### src/rtl/seg_scan_driver_if.sv
// -----------------------------------------------------------------------------
// seg_scan_driver_if
//
// Bundles the pattern-pair handshake and the multiplexed display bus of
// seg_scan_driver.
//
// Signals:
//   segmentDigit1  [6:0]  tens pattern (abcdefg, a = MSB, active high)
//   segmentDigit2  [6:0]  ones pattern (abcdefg, a = MSB, active high)
//   in_valid              pattern pair on the digit inputs is valid
//   in_ready              pending buffer empty; pair accepted on valid&&ready
//   seg_out        [6:0]  shared segment bus, same bit order as the inputs
//   an             [1:0]  digit enables, active high; [1] tens, [0] ones
//   frame_done            one-cycle pulse at the start of each wrapped frame
//
// Modports:
//   master - the pattern source / display consumer (drives the digit inputs)
//   slave  - the scan driver itself
// -----------------------------------------------------------------------------
interface seg_scan_driver_if;
    logic [6:0] segmentDigit1;
    logic [6:0] segmentDigit2;
    logic       in_valid;
    logic       in_ready;
    logic [6:0] seg_out;
    logic [1:0] an;
    logic       frame_done;

    modport master (
        output segmentDigit1, segmentDigit2, in_valid,
        input  in_ready, seg_out, an, frame_done
    );

    modport slave (
        input  segmentDigit1, segmentDigit2, in_valid,
        output in_ready, seg_out, an, frame_done
    );
endinterface

### src/rtl/seg_scan_driver.sv
// -----------------------------------------------------------------------------
// seg_scan_driver
//
// Time-multiplexes two decoded 7-segment digit patterns onto one shared
// segment bus with per-digit anode enables and optional dead-time blanking
// between digits. A new pattern pair enters through a one-entry valid/ready
// buffer and is promoted to the displayed ("active") pair only at a frame
// boundary, so no frame ever shows a torn value.
//
// Scan order: SHOW_D1 -> BLANK1 -> SHOW_D2 -> BLANK2 -> SHOW_D1
//             (SHOW_D1 -> SHOW_D2 -> SHOW_D1 when BLANK_CYCLES == 0)
//
// Parameters:
//   CLK_DIV       cycles each digit is driven per frame (>= 1)
//   BLANK_CYCLES  dead-time cycles after each digit (0 removes blank states)
//
// Ports:
//   clk   system clock, rising edge
//   rst   synchronous, active-high reset
//   bus   seg_scan_driver_if.slave (digit inputs, handshake, display outputs)
//
// Optional feature (compile-time macro SEG_LEADING_ZERO_BLANK_EN):
//   When defined, a tens digit showing "0" (7'b1111110) is suppressed: the
//   SHOW_D1 slot drives an=2'b00 and seg_out=0. The ones digit is never
//   suppressed. When undefined, the tens digit is always shown as received.
// -----------------------------------------------------------------------------
module seg_scan_driver #(
    parameter int CLK_DIV      = 4,
    parameter int BLANK_CYCLES = 1
) (
    input  logic              clk,
    input  logic              rst,
    seg_scan_driver_if.slave  bus
);

    // Counter must reach max(CLK_DIV, BLANK_CYCLES)-1; keep at least one bit.
    localparam int MAX_SLOT   = (CLK_DIV > BLANK_CYCLES) ? CLK_DIV : BLANK_CYCLES;
    localparam int CNT_W      = (MAX_SLOT > 1) ? $clog2(MAX_SLOT) : 1;
    localparam int BLANK_LAST = (BLANK_CYCLES > 0) ? BLANK_CYCLES - 1 : 0;

    localparam logic [CNT_W-1:0] SHOW_TC  = CNT_W'(CLK_DIV - 1);
    localparam logic [CNT_W-1:0] BLANK_TC = CNT_W'(BLANK_LAST);
    localparam logic [CNT_W-1:0] CNT_ONE  = CNT_W'(1);

    localparam logic [6:0] SEG_ZERO  = 7'b1111110;
    localparam logic [6:0] SEG_BLANK = 7'b0000000;

    typedef enum logic [1:0] {
        SHOW_D1 = 2'd0,
        BLANK1  = 2'd1,
        SHOW_D2 = 2'd2,
        BLANK2  = 2'd3
    } state_t;

    state_t           state_q, state_d;
    logic [CNT_W-1:0] cnt_q, cnt_d;
    logic [6:0]       act1_q, act1_d;
    logic [6:0]       act2_q, act2_d;
    logic [6:0]       pend1_q, pend1_d;
    logic [6:0]       pend2_q, pend2_d;
    logic             pend_full_q, pend_full_d;
    logic [6:0]       seg_q, seg_d;
    logic [1:0]       an_q, an_d;
    logic             frame_done_q, frame_done_d;
    logic             boundary;

    // -------------------------------------------------------------------------
    // Next-state, buffering and output decode
    // -------------------------------------------------------------------------
    always_comb begin
        // NOTE: every signal gets a default first so no path leaves one unassigned (no latches).
        state_d      = state_q;
        cnt_d        = cnt_q + CNT_ONE;
        boundary     = 1'b0;
        act1_d       = act1_q;
        act2_d       = act2_q;
        pend1_d      = pend1_q;
        pend2_d      = pend2_q;
        pend_full_d  = pend_full_q;
        seg_d        = SEG_BLANK;
        an_d         = 2'b00;

        case (state_q)
            SHOW_D1: begin
                if (cnt_q == SHOW_TC) begin
                    cnt_d   = '0;
                    state_d = (BLANK_CYCLES > 0) ? BLANK1 : SHOW_D2;
                end
            end
            BLANK1: begin
                if (cnt_q == BLANK_TC) begin
                    cnt_d   = '0;
                    state_d = SHOW_D2;
                end
            end
            SHOW_D2: begin
                if (cnt_q == SHOW_TC) begin
                    cnt_d = '0;
                    if (BLANK_CYCLES > 0) begin
                        state_d = BLANK2;
                    end else begin
                        state_d  = SHOW_D1;
                        boundary = 1'b1;
                    end
                end
            end
            BLANK2: begin
                if (cnt_q == BLANK_TC) begin
                    cnt_d    = '0;
                    state_d  = SHOW_D1;
                    boundary = 1'b1;
                end
            end
            default: begin
                cnt_d   = '0;
                state_d = SHOW_D1;
            end
        endcase

        // Accept and promote are mutually exclusive: accept needs an empty
        // buffer, promote needs a full one. No bypass into the active pair.
        if (bus.in_valid && !pend_full_q) begin
            pend1_d     = bus.segmentDigit1;
            pend2_d     = bus.segmentDigit2;
            pend_full_d = 1'b1;
        end else if (boundary && pend_full_q) begin
            act1_d      = pend1_q;
            act2_d      = pend2_q;
            pend_full_d = 1'b0;
        end

        // Outputs are decoded from the *next* state and pair so the registered
        // values line up with the cycle the state is entered.
        case (state_d)
            SHOW_D1: begin
                an_d  = 2'b10;
                seg_d = act1_d;
`ifdef SEG_LEADING_ZERO_BLANK_EN
                if (act1_d == SEG_ZERO) begin
                    an_d  = 2'b00;
                    seg_d = SEG_BLANK;
                end
`endif
            end
            SHOW_D2: begin
                an_d  = 2'b01;
                seg_d = act2_d;
            end
            default: begin
                an_d  = 2'b00;
                seg_d = SEG_BLANK;
            end
        endcase

        frame_done_d = boundary;
    end

    // -------------------------------------------------------------------------
    // State registers
    // -------------------------------------------------------------------------
    always_ff @(posedge clk) begin
        if (rst) begin
            state_q      <= SHOW_D1;
            cnt_q        <= '0;
            act1_q       <= SEG_BLANK;
            act2_q       <= SEG_BLANK;
            // NOTE: the pattern buffers are reset too, so a reset discards any stale pending pair.
            pend1_q      <= '0;
            pend2_q      <= '0;
            pend_full_q  <= 1'b0;
            seg_q        <= SEG_BLANK;
            an_q         <= 2'b10;
            frame_done_q <= 1'b0;
        end else begin
            // NOTE: non-blocking assignments keep every flop sampling pre-edge values.
            state_q      <= state_d;
            cnt_q        <= cnt_d;
            act1_q       <= act1_d;
            act2_q       <= act2_d;
            pend1_q      <= pend1_d;
            pend2_q      <= pend2_d;
            pend_full_q  <= pend_full_d;
            seg_q        <= seg_d;
            an_q         <= an_d;
            frame_done_q <= frame_done_d;
        end
    end

    assign bus.in_ready   = !pend_full_q;
    assign bus.seg_out    = seg_q;
    assign bus.an         = an_q;
    assign bus.frame_done = frame_done_q;

endmodule

### src/flat_wrapper.sv
// flat-port wrapper written by rule: the top's interface ports become plain ports
module seg_scan_driver_flat 
#(
    parameter int CLK_DIV      = 4,
    parameter int BLANK_CYCLES = 1
)
  (clk, rst, bus_segmentDigit1, bus_segmentDigit2, bus_in_valid, bus_in_ready, bus_seg_out, bus_an, bus_frame_done);
  seg_scan_driver_if bus_i ();
  input  logic clk;
  input  logic rst;
  input wire logic [$bits(bus_i.segmentDigit1)-1:0] bus_segmentDigit1;
  input wire logic [$bits(bus_i.segmentDigit2)-1:0] bus_segmentDigit2;
  input wire logic [$bits(bus_i.in_valid)-1:0] bus_in_valid;
  output wire logic [$bits(bus_i.in_ready)-1:0] bus_in_ready;
  output wire logic [$bits(bus_i.seg_out)-1:0] bus_seg_out;
  output wire logic [$bits(bus_i.an)-1:0] bus_an;
  output wire logic [$bits(bus_i.frame_done)-1:0] bus_frame_done;
  assign bus_i.segmentDigit1 = bus_segmentDigit1;
  assign bus_i.segmentDigit2 = bus_segmentDigit2;
  assign bus_i.in_valid = bus_in_valid;
  assign bus_in_ready = bus_i.in_ready;
  assign bus_seg_out = bus_i.seg_out;
  assign bus_an = bus_i.an;
  assign bus_frame_done = bus_i.frame_done;
  seg_scan_driver #(.CLK_DIV(CLK_DIV), .BLANK_CYCLES(BLANK_CYCLES)) u_core (.clk(clk), .rst(rst), .bus(bus_i));
endmodule
### config.mk
export PLATFORM = asap7
export DESIGN_NAME = seg_scan_driver_flat
export DESIGN_NICKNAME = d
export VERILOG_FILES = /design/src/rtl/seg_scan_driver_if.sv /design/src/rtl/seg_scan_driver.sv /design/src/flat_wrapper.sv
export SDC_FILE = /design/constraint.sdc
export NUM_CORES = 1
export LEC_CHECK = 0
export ABC_AREA = 1
export BUFFER_PORTS_ARGS = -buffer_cell BUFx2_ASAP7_75t_R
export CAP_MARGIN = 5
export CORE_ASPECT_RATIO = 1.25
export CORE_UTILIZATION = 51
export CORNER = TC
export DETAILED_ROUTE_END_ITERATION = 6
export PLACE_DENSITY = 0.74
export REMOVE_ABC_BUFFERS = 1
export SYNTH_ARGS = -nofsm -noshare
export SYNTH_HDL_FRONTEND = slang
export SYNTH_SLANG_ARGS = --single-unit
### constraint.sdc
# times in ps, capacitances in fF
create_clock -name clk -period 299 [get_ports clk]
set_input_delay 59.8 -clock clk [delete_from_list [all_inputs] [get_ports clk]]
set_output_delay 59.8 -clock clk [all_outputs]
set_load 0.5 [all_outputs]
==> impl_results.md, run 1 <==
- Status: complete, no violations
- Total track usage: 6.48%
- Total congestion overflow: 0
- RSZ-0062 raised after global routing: false
- RePlAce Congestion: 0.509
- Top-count cell post-synth: DFFHQNx1
- Sequential cell area fraction in the yosys report: 48.6%
- H-tree levels: 2
- Syn. warnings: 1
- Simple-gate share of the synthesized area: 21.4%
- Async set or reset register ratio after synthesis: 0%
- Largest net degree at the start of global routing: 33
- Max clock buf depth: 2
- Worst-path cell chain: NOR2x2 -> NAND2x2 -> NOR2x2 -> NOR2x1 -> OAI21x1 -> OAI21x1
- Number of global-route vias before repair: 1625
- Yosys top cell by area: DFFHQNx1
- M2 WL: 132 um
- CTS tree: done
- WL final: 390 um
- Initial core utilization: 52.1%
- M3 WL: 211 um
- Global-route wire length before repair: 679 um
- Die footprint: 83.1 um2
- Row count: 29
- WL M4: 23 um
- Setup crit end: u_core.bus.seg_out[1]$_SDFF_PP0_
- Width of the die: 8.36 um
- DRC: 0
- Synthesized flop and latch total: 43
- Worst rel slew slack: 59.1%
- Req. time, crit path: 339 ps
- Routed vias/inst: 5.71
- Worst VDD drop: 0.00182 V
- Placed Area: 28.7 um2
- Post-synth top flop: DFFHQNx1
- Final hold viol count: 0
- Initial DRT Pass Iterations: 3
- DR iter-0 viols: 26
- Number of cells on the critical path: 6
- I/O Buffers: 27
- Bufs and invs on worst path: 0
- TNS Setup: 0 ps
- Setup Skew: 4.45 ps
- Routed wire per std cell: 1.47 um
- Post-DP HPWL: 289 um
- Synth top area share: 48.6%
- Max-slew violations: 0
- Compound-gate portion of the synthesized area: 23.0%
- CP top delay family: simple AND/OR/NAND/NOR gates
- I/O pins: 28
- Min cycle time layout: 254 ps
- Pwr Total: 0.298 mW
- CP max-delay cell: DFFHQNx1
- Average cell area after synthesis: 0.143 um2
- Leakage power total: 24.7 nW
- Largest family of logic cells by synthesized area: compound AO/OA/AOI/OAI gates
- Vias: 1519
- Reg2reg end: u_core.bus.seg_out[1]$_SDFF_PP0_
- CTS resizes: 0
- Adder-Cell Fraction of Synth Area: 0%
- CP max FO: 12
- Antenna Violating Nets Remaining: 0
- Max Cap Violations: 0
- Synth top cells by count: DFFHQNx1, NOR2x1, OAI21x1
- Clk root buf: BUFx2
- Critical path class: register to register
- Skew-Pair Late Insertion Delay: 53 ps
- CP endpoint kind: register
- Mapped cell area: 25.8 um2
- Die H: 9.95 um
- Element type at the critical path start: register
- Clock transition at the registers of the reported paths: 36 ps
- Post-Layout Inst Area: 29.4 um2
- Worst reg2reg startpoint: u_core.state_q[0]$_SDFF_PP0_
- Fraction of layout cells with a size suffix above 1: 33.7%
- XOR/XNOR Fraction of Synth Area: 0%
- CP max stage delay: 82 ps
- Ant diodes: 0
- Worst slew pin tran: 131 ps
- Core region area: 49.5 um2
- Total CTS buffers: 5
- Ranking of synthesized cells by area: DFFHQNx1, NOR2x1, OAI21x1
- Hold bufs inserted after CTS: 0
- R2R cell count: 6
- HP Class: primary input to register
- CP arrival: 294 ps
- Area Growth Syn to Fin: 14.0%
- CTS sink cnt: 43
- Fin crit share: 85.0%
- Worst R2R Setup Slack: 45 ps
- Syn Inst Count: 180
- Postcts setup bufs: 0
- Nets: 225
- Power per Cell Area: 10100 nW/um2
- Crit path launch: u_core.state_q[0]$_SDFF_PP0_
- Max Clk Rate: 3.93 GHz
- Final setup fails: 0
- Count of cell types in the netlist: 19
## power breakdown
group          total, mW  leakage [nW]  internal, mW  switching (mW)
sequential         0.181          9.53         0.176         0.00571
combinational     0.0274          14.4        0.0127          0.0148
clock             0.0893         0.784        0.0372          0.0522
## registers in the layout (all words and copies together), names as in the netlist
register / cells
u_core.act2_q: 7
u_core.bus.frame_done: 1
u_core.state_q: 2
u_core.cnt_q: 2
u_core.bus.seg_out: 7
u_core.bus.an: 2
u_core.act1_q: 7
u_core.pend2_q: 7
u_core.pend_full_q: 1
u_core.pend1_q: 7
## worst reg2reg max path, stage by stage (launching register included)
cell and delay (ps):
DFFHQNx1 82, NOR2x2 29, NAND2x2 32, NOR2x2 40, NOR2x1 24, OAI21x1 16
OAI21x1 18
## worst min-delay path by stage
stage                                start                          endpoint  slack, ps  cells after the start
6_report                               rst  u_core.bus.frame_done$_SDFF_PP0_         18                      2
5_1_grt                                rst  u_core.bus.frame_done$_SDFF_PP0_         13                      2
4_1_cts                                rst  u_core.bus.frame_done$_SDFF_PP0_         16                      2
3_5_place_dp   u_core.act1_q[5]$_SDFF_PP0_  u_core.bus.seg_out[5]$_SDFF_PP0_         74                      3
3_3_place_gp   u_core.act2_q[5]$_SDFF_PP0_  u_core.bus.seg_out[5]$_SDFF_PP0_         71                      3
2_1_floorplan                          rst  u_core.bus.frame_done$_SDFF_PP0_         57                      1
## layer usage
layer / up-vias / global-route usage, % / part of all wire (%)
M2: 801 / 11.7 / 34
M1: 634 / - / -
M4: 22 / 2.40 / 5.9
M6: 0 / 0 / 0
M5: 0 / 3.36 / 5.4
M3: 62 / 14.1 / 54
M7: - / 0 / 0
## cells by family after synthesis
group                  after synthesis
and+or+nand+nor                     56
DFF                                 43
AOI/OAI and AO/OA                   52
buffers and inverters               29
## layout make-up
cell class | count | area, um2
tap | 58 | 1.69
inverter | 22 | 0.977
sequential | 43 | 12.5
timing repair buffer | 28 | 2.06
fill | 254 | 20.1
clock buffer | 7 | 0.685
multi-input combinational | 108 | 11.4
## per-stage QoR
stage,instances,util (%),setup slack [ps],hold WS (ps)
floorplan,173,-,20.5,57.2
global placement,259,58.0,56.9,70.5
detailed placement,259,58.0,51.0,73.8
CTS,266,59.4,45.5,16.3
global route,266,59.4,34.6,13.2
finish,266,59.4,44.8,18.1
## cells in the final DEF (no fill, tap or decap), types with 3 or more instances in the layout
cell type | Yosys | routed
NOR2x2 | 3 | 3
OA21x2 | 9 | 9
OAI21x1 | 22 | 22
BUFx2 | 3 | 32
NAND2x1 | 16 | 16
NAND2x2 | 3 | 3
NOR2x1 | 30 | 30
OA211x2 | 16 | 16
INVx1 | 21 | 21
DFFHQNx1 | 43 | 43
AOI21x1 | 5 | 5
No activity file was read; power rests on OpenSTA's default activity.
==> run 2: changes to the inputs <==
==> constraint.sdc (replaced) <==
# times in ps, capacitances in fF
create_clock -name clk -period 299 [get_ports clk]
set_input_delay 0 -clock clk [delete_from_list [all_inputs] [get_ports clk]]
set_output_delay 0 -clock clk [all_outputs]
set_load 0.5 [all_outputs]
==> run 2 against run 1 <==
Effect of this change:
- global-route usage is essentially flat
- routed wire length grew 2.8%
- design area grew 9.9%
- via count grew 12%
- non-clock buffer count grew 39
- clock skew grew 1.6 ps
- final cell count grew 15%
- utilization grew 5.9 points
- clock power grew 3.5%
- critical path depth is the same
- clock-buffer cell count shrank 1
- sequential share of layout area shrank 3.8 points
- largest power group unchanged
==> impl_results.md, run 2 (same netlist as run 1, synthesis figures left out) <==
- Status: complete, no violations (unchanged)
- Initial core utilization: 52.1% (unchanged)
- Filler cells: 237 (was 254)
- M2 WL: 136 um (was 132 um)
- Routed wire per std cell: 1.31 um (was 1.47 um)
- Clk root buf: BUFx2 (unchanged)
- CP max stage delay: 83 ps (was 82 ps)
- Total track usage: 6.53% (was 6.48%)
- WL M4: 22 um (was 23 um)
- Worst rel slew slack: 58.4% (was 59.1%)
- Routed vias/inst: 5.54 (was 5.71)
- Max clock buf depth: 2 (unchanged)
- CP max-delay cell: DFFHQNx1 (unchanged)
- Clock transition at the registers of the reported paths: 42 ps (was 36 ps)
- Row count: 29 (unchanged)
- CP top delay family: simple AND/OR/NAND/NOR gates (unchanged)
- Postcts setup bufs: 0 (unchanged)
- Global-route wire length before repair: 693 um (was 679 um)
- DRC: 0 (unchanged)
- Max Clk Rate: 3.89 GHz (was 3.93 GHz)
- Worst-path cell chain: NOR2x2 -> NAND2x2 -> NOR2x2 -> NOR2x1 -> OAI21x1 -> OAI21x1 (unchanged)
- Commonest non-fill, non-tap cells in the layout: BUFx2, DFFHQNx1, NOR2x1 (was DFFHQNx1, BUFx2, NOR2x1)
- Total congestion overflow: 0 (unchanged)
- CTS sink cnt: 43 (unchanged)
- Hold_sp: bus_segmentDigit2[2] (was rst)
- Ant diodes: 0 (unchanged)
- Die footprint: 83.1 um2 (unchanged)
- Register area: 12.5 um2 (unchanged)
- Skew-Pair Late Insertion Delay: 56 ps (was 53 ps)
- DP Cell Count: 259 (unchanged)
- Critical path class: register to register (unchanged)
- Width of the die: 8.36 um (unchanged)
- Top Layer Used: M5 (unchanged)
- Worst slew pin tran: 133 ps (was 131 ps)
- Element type at the critical path start: register (unchanged)
- Total CTS buffers: 5 (unchanged)
- Finished Core Util: 65.3% (was 59.4%)
- WL final: 401 um (was 390 um)
- Setup Skew: 6.05 ps (was 4.45 ps)
- Area Growth Syn to Fin: 25.3% (was 14.0%)
- H-tree levels: 2 (unchanged)
- Max Cap Violations: 0 (unchanged)
- Leakage power total: 27.5 nW (was 24.7 nW)
- TNS Setup: 0 ps (unchanged)
- Worst reg2reg startpoint: u_core.state_q[0]$_SDFF_PP0_ (unchanged)
- Power per Cell Area: 9580 nW/um2 (was 10100 nW/um2)
- Final setup fails: 0 (unchanged)
- HP Class: primary input to register (unchanged)
- Largest net degree at the start of global routing: 33 (unchanged)
- M3 WL: 226 um (was 211 um)
- Final worst slack: 41.6 ps (was 44.8 ps)
- Vias: 1695 (was 1519)
- Die H: 9.95 um (unchanged)
- DR iter-0 viols: 17 (was 26)
- CP arrival: 299 ps (was 294 ps)
- CP max FO: 12 (unchanged)
- Place WS: 49.3 ps (was 51.0 ps)
- Final hold viol count: 0 (unchanged)
- Max-slew violations: 0 (unchanged)
- Fin crit share: 86.1% (was 85.0%)
- Core region area: 49.5 um2 (unchanged)
- Initial DRT Pass Iterations: 4 (was 3)
- Post-DP HPWL: 281 um (was 289 um)
- Min cycle time layout: 257 ps (was 254 ps)
- RSZ-0062 raised after global routing: false (unchanged)
- CTS tree: done (unchanged)
- RePlAce Congestion: 0.507 (was 0.509)
- Fin cells: 306 (was 266)
- Most common cell after layout, fill and taps aside: BUFx2 (was DFFHQNx1)
- Crit path launch: u_core.state_q[0]$_SDFF_PP0_ (unchanged)
- Nets: 264 (was 225)
- I/O Buffers: 27 (unchanged)
- I/O pins: 28 (unchanged)
- Worst VDD drop: 0.00199 V (was 0.00182 V)
- Bufs and invs on worst path: 0 (unchanged)
- Number of global-route vias before repair: 1785 (was 1625)
- CP endpoint kind: register (unchanged)
- Pwr Total: 0.309 mW (was 0.298 mW)
- Fraction of layout cells with a size suffix above 1: 44.4% (was 33.7%)
- Antenna Violating Nets Remaining: 0 (unchanged)
- Req. time, crit path: 340 ps (was 339 ps)
- Area of the multi-input gates: 11.4 um2 (unchanged)
-- run 2: changes by cell type in the layout (fill, tap and decap cells not counted), sizes merged --
cell,delta
BUF,+38
INV,+2
-- run 2: area by class of cell --
type                            instances  share of cell area (%)
Clock buffer                            6                    1.76
Clock inverter                          2                   0.542
Inverter                               22                    3.02
Multi-Input combinational cell        108                    35.4
Sequential cell                        43                    38.8
Tap cell                               58                    5.24
Timing Repair Buffer                   67                    15.2
-- run 2: power breakdown --
part	internal, mW	switching [mW]	total [mW]
clock	0.0347	0.0577	0.0924
combinational	0.0189	0.0167	0.0357
sequential	0.175	0.00575	0.181
total	0.229	0.0802	0.309
-- run 2: metal layers --
metal	up-vias	GRT usage, %
M3	62	14.8
M1	714	-
M2	894	11.5
M4	25	2.81
M5	0	2.43
M6	0	0
M7	-	0
-- run 2: worst register-to-register path, stage by stage, from the launching register on --
cell,delay (ps)
DFFHQNx1,83
NOR2x2,29
NAND2x2,32
NOR2x2,40
NOR2x1,25
OAI21x1,16
OAI21x1,18
-- run 2: metrics by stage --
| step | area, um2 | hold WS (ps) |
|---|---|---|
| 2_1_floorplan | 25.0 | -2.59 |
| 3_3_place_gp | 28.7 | 21.6 |
| 3_5_place_dp | 28.7 | 21.1 |
| 4_1_cts | 31.9 | 0.741 |
| 5_1_grt | 32.3 | 0.295 |
| 6_report | 32.3 | 2.90 |
-- run 2: path summary, 6_finish.rpt --
path / to / cells after the start / slack (ps)
setup / recovery: u_core.bus.seg_out[1]$_SDFF_PP0_ / 6 / 42
hold / removal: u_core.pend2_q[2]$_SDFFE_PP0P_ / 4 / 3
setup reg to reg: u_core.bus.seg_out[1]$_SDFF_PP0_ / 6 / 42
hold reg to reg: u_core.bus.seg_out[2]$_SDFF_PP0_ / 3 / 71
-- run 2: repair_timing --
item / in CTS / in global routing
hold endpoints to repair: 20 / 5
hold buffers: 34 / 5
resized for setup: 0 / 0
==> run 3: changes to the inputs <==
- CORE_UTILIZATION: 51 -> 57
- PLACE_DENSITY: 0.74 -> 0.81
==> run 3 against run 2 <==
Effect of this change:
- non-clock buffer count shrank 5
- sequential cell count is the same
- first-iteration DRC count grew 76%
- critical path depth is the same
- fmax grew 1.1%
- global-route usage grew 0.88 points
- sequential share of layout area grew 0.68 points
- die area shrank 8.3%
- final cell count shrank 2.9%
==> impl_results.md, run 3 (same netlist as run 1, synthesis figures left out) <==
- I/O pins: 28 (unchanged)
- Postcts setup bufs: 0 (unchanged)
- Routed wire per std cell: 1.42 um (was 1.31 um)
- Total track usage: 7.41% (was 6.53%)
- H-tree levels: 2 (unchanged)
- Final setup fails: 0 (unchanged)
- Req. time, crit path: 338 ps (was 340 ps)
- RSZ-0062 raised after global routing: false (unchanged)
- Fin crit share: 85.2% (was 86.1%)
- Total congestion overflow: 0 (unchanged)
- Power per Cell Area: 9480 nW/um2 (was 9580 nW/um2)
- Finished Core Util: 73.3% (was 65.3%)
- Die footprint: 76.3 um2 (was 83.1 um2)
- Ant diodes: 0 (unchanged)
- Global-route wire length before repair: 714 um (was 693 um)
- Die H: 9.52 um (was 9.95 um)
- Core region area: 43.3 um2 (was 49.5 um2)
- CP max stage delay: 81 ps (was 83 ps)
- CP top delay family: simple AND/OR/NAND/NOR gates (unchanged)
- Min cycle time layout: 255 ps (was 257 ps)
- Largest net degree at the start of global routing: 33 (unchanged)
- Crit path launch: u_core.state_q[0]$_SDFF_PP0_ (unchanged)
- TNS Setup: 0 ps (unchanged)
- CP max FO: 12 (unchanged)
- Place WS: 49.5 ps (was 49.3 ps)
- Initial DRT Pass Iterations: 4 (unchanged)
- Worst VDD drop: 0.00184 V (was 0.00199 V)
- Number of global-route vias before repair: 1758 (was 1785)
- Clock transition at the registers of the reported paths: 37 ps (was 42 ps)
- Commonest non-fill, non-tap cells in the layout: BUFx2, DFFHQNx1, NOR2x1 (unchanged)
- Worst rel slew slack: 59.5% (was 58.4%)
- Leakage power total: 27.0 nW (was 27.5 nW)
- Worst slew pin tran: 130 ps (was 133 ps)
- Width of the die: 8.01 um (was 8.36 um)
- Max clock buf depth: 2 (unchanged)
- Status: complete, no violations (unchanged)
- Max Clk Rate: 3.93 GHz (was 3.89 GHz)
- Clk root buf: BUFx2 (unchanged)
- Bufs and invs on worst path: 0 (unchanged)
- Area Growth Syn to Fin: 23.1% (was 25.3%)
- DRC: 0 (unchanged)
- CP max-delay cell: DFFHQNx1 (unchanged)
- Fraction of layout cells with a size suffix above 1: 43.2% (was 44.4%)
- Worst-path cell chain: NOR2x2 -> NAND2x2 -> NOR2x2 -> NOR2x1 -> OAI21x1 -> OAI21x1 (unchanged)
- RePlAce Congestion: 0.493 (was 0.507)
- Setup Skew: 4.64 ps (was 6.05 ps)
- Final hold viol count: 0 (unchanged)
- Vias: 1692 (was 1695)
- CP arrival: 294 ps (was 299 ps)
- Max Cap Violations: 0 (unchanged)
- DR iter-0 viols: 30 (was 17)
- Most common cell after layout, fill and taps aside: BUFx2 (unchanged)
- I/O Buffers: 27 (unchanged)
- CTS tree: done (unchanged)
- Routed vias/inst: 5.70 (was 5.54)
- Hold_sp: bus_segmentDigit1[2] (was bus_segmentDigit2[2])
- Final worst slack: 44.4 ps (was 41.6 ps)
- Max-slew violations: 0 (unchanged)
- Worst reg2reg startpoint: u_core.state_q[0]$_SDFF_PP0_ (unchanged)
- Skew-Pair Late Insertion Delay: 54 ps (was 56 ps)
- WL final: 423 um (was 401 um)
- CP endpoint kind: register (unchanged)
- Nets: 259 (was 264)
- Initial core utilization: 59.5% (was 52.1%)
- Antenna Violating Nets Remaining: 0 (unchanged)
- Row count: 27 (was 29)
- Critical path class: register to register (unchanged)
- HP Class: primary input to register (unchanged)
- CTS sink cnt: 43 (unchanged)
- Total CTS buffers: 5 (unchanged)
- Element type at the critical path start: register (unchanged)
- Post-DP HPWL: 293 um (was 281 um)
## run 3: cell count changes in the layout (fill, tap and decap cells not counted)
| cell | change |
|---|---|
| INVx3 | -1 |
| BUFx4f | +2 |
| INVx5 | -1 |
| BUFx2 | -4 |
| BUFx10 | -1 |
## run 3: worst reg2reg max path, stage delays in order (launching register included)
cell	delay [ps]
DFFHQNx1	81
NOR2x2	30
NAND2x2	32
NOR2x2	40
NOR2x1	24
OAI21x1	16
OAI21x1	18
## run 3: worst paths after layout
path	endpoint	slack, ps	cells past startpoint
setup / recovery	u_core.bus.seg_out[6]$_SDFF_PP0_	44	6
hold / removal	u_core.pend1_q[2]$_SDFFE_PP0P_	5	4
setup reg to reg	u_core.bus.seg_out[6]$_SDFF_PP0_	44	6
hold reg to reg	u_core.bus.seg_out[4]$_SDFF_PP0_	70	3
## run 3: timing repair
action | in CTS | in global routing
hold buffers | 34 | 0
resized for setup | 0 | 0
hold endpoints to repair | 20 | 0
## run 3: area by class of cell
cell class              count  area, um2
repair buffers             62       4.53
clock buffers               8      0.671
flip-flops and latches     43       12.5
fillers                   222       11.6
multi-input cells         108       11.4
inverters                  22      0.977
well taps                  54       1.57
## run 3: stage by stage
step                      power (mW)  hold WS (ps)  cells  area (um2)
after floorplan                0.209         -2.59    173        25.0
after global routing           0.308          1.38    297        31.7
after global placement         0.216          20.9    255        28.6
after CTS                      0.301          4.33    297        31.7
after detailed placement       0.216          21.4    255        28.6
final                          0.301          5.44    297        31.7
## run 3: power by group
group | leakage (nW) | total [mW] | switching (mW) | internal [mW]
clock | 0.682 | 0.0849 | 0.0525 | 0.0324
sequential | 9.53 | 0.181 | 0.00580 | 0.176
combinational | 16.8 | 0.0348 | 0.0166 | 0.0181
## run 3: per-layer routing
| layer | vias up | global-route usage, % | wire (um) |
|---|---|---|---|
| M1 | 703 | - | - |
| M2 | 898 | 12.4 | 136 |
| M3 | 63 | 17.7 | 245 |
| M4 | 28 | 2.60 | 25 |
| M5 | 0 | 3.11 | 16 |
| M6 | 0 | 0 | 0 |
| M7 | - | 0 | 0 |
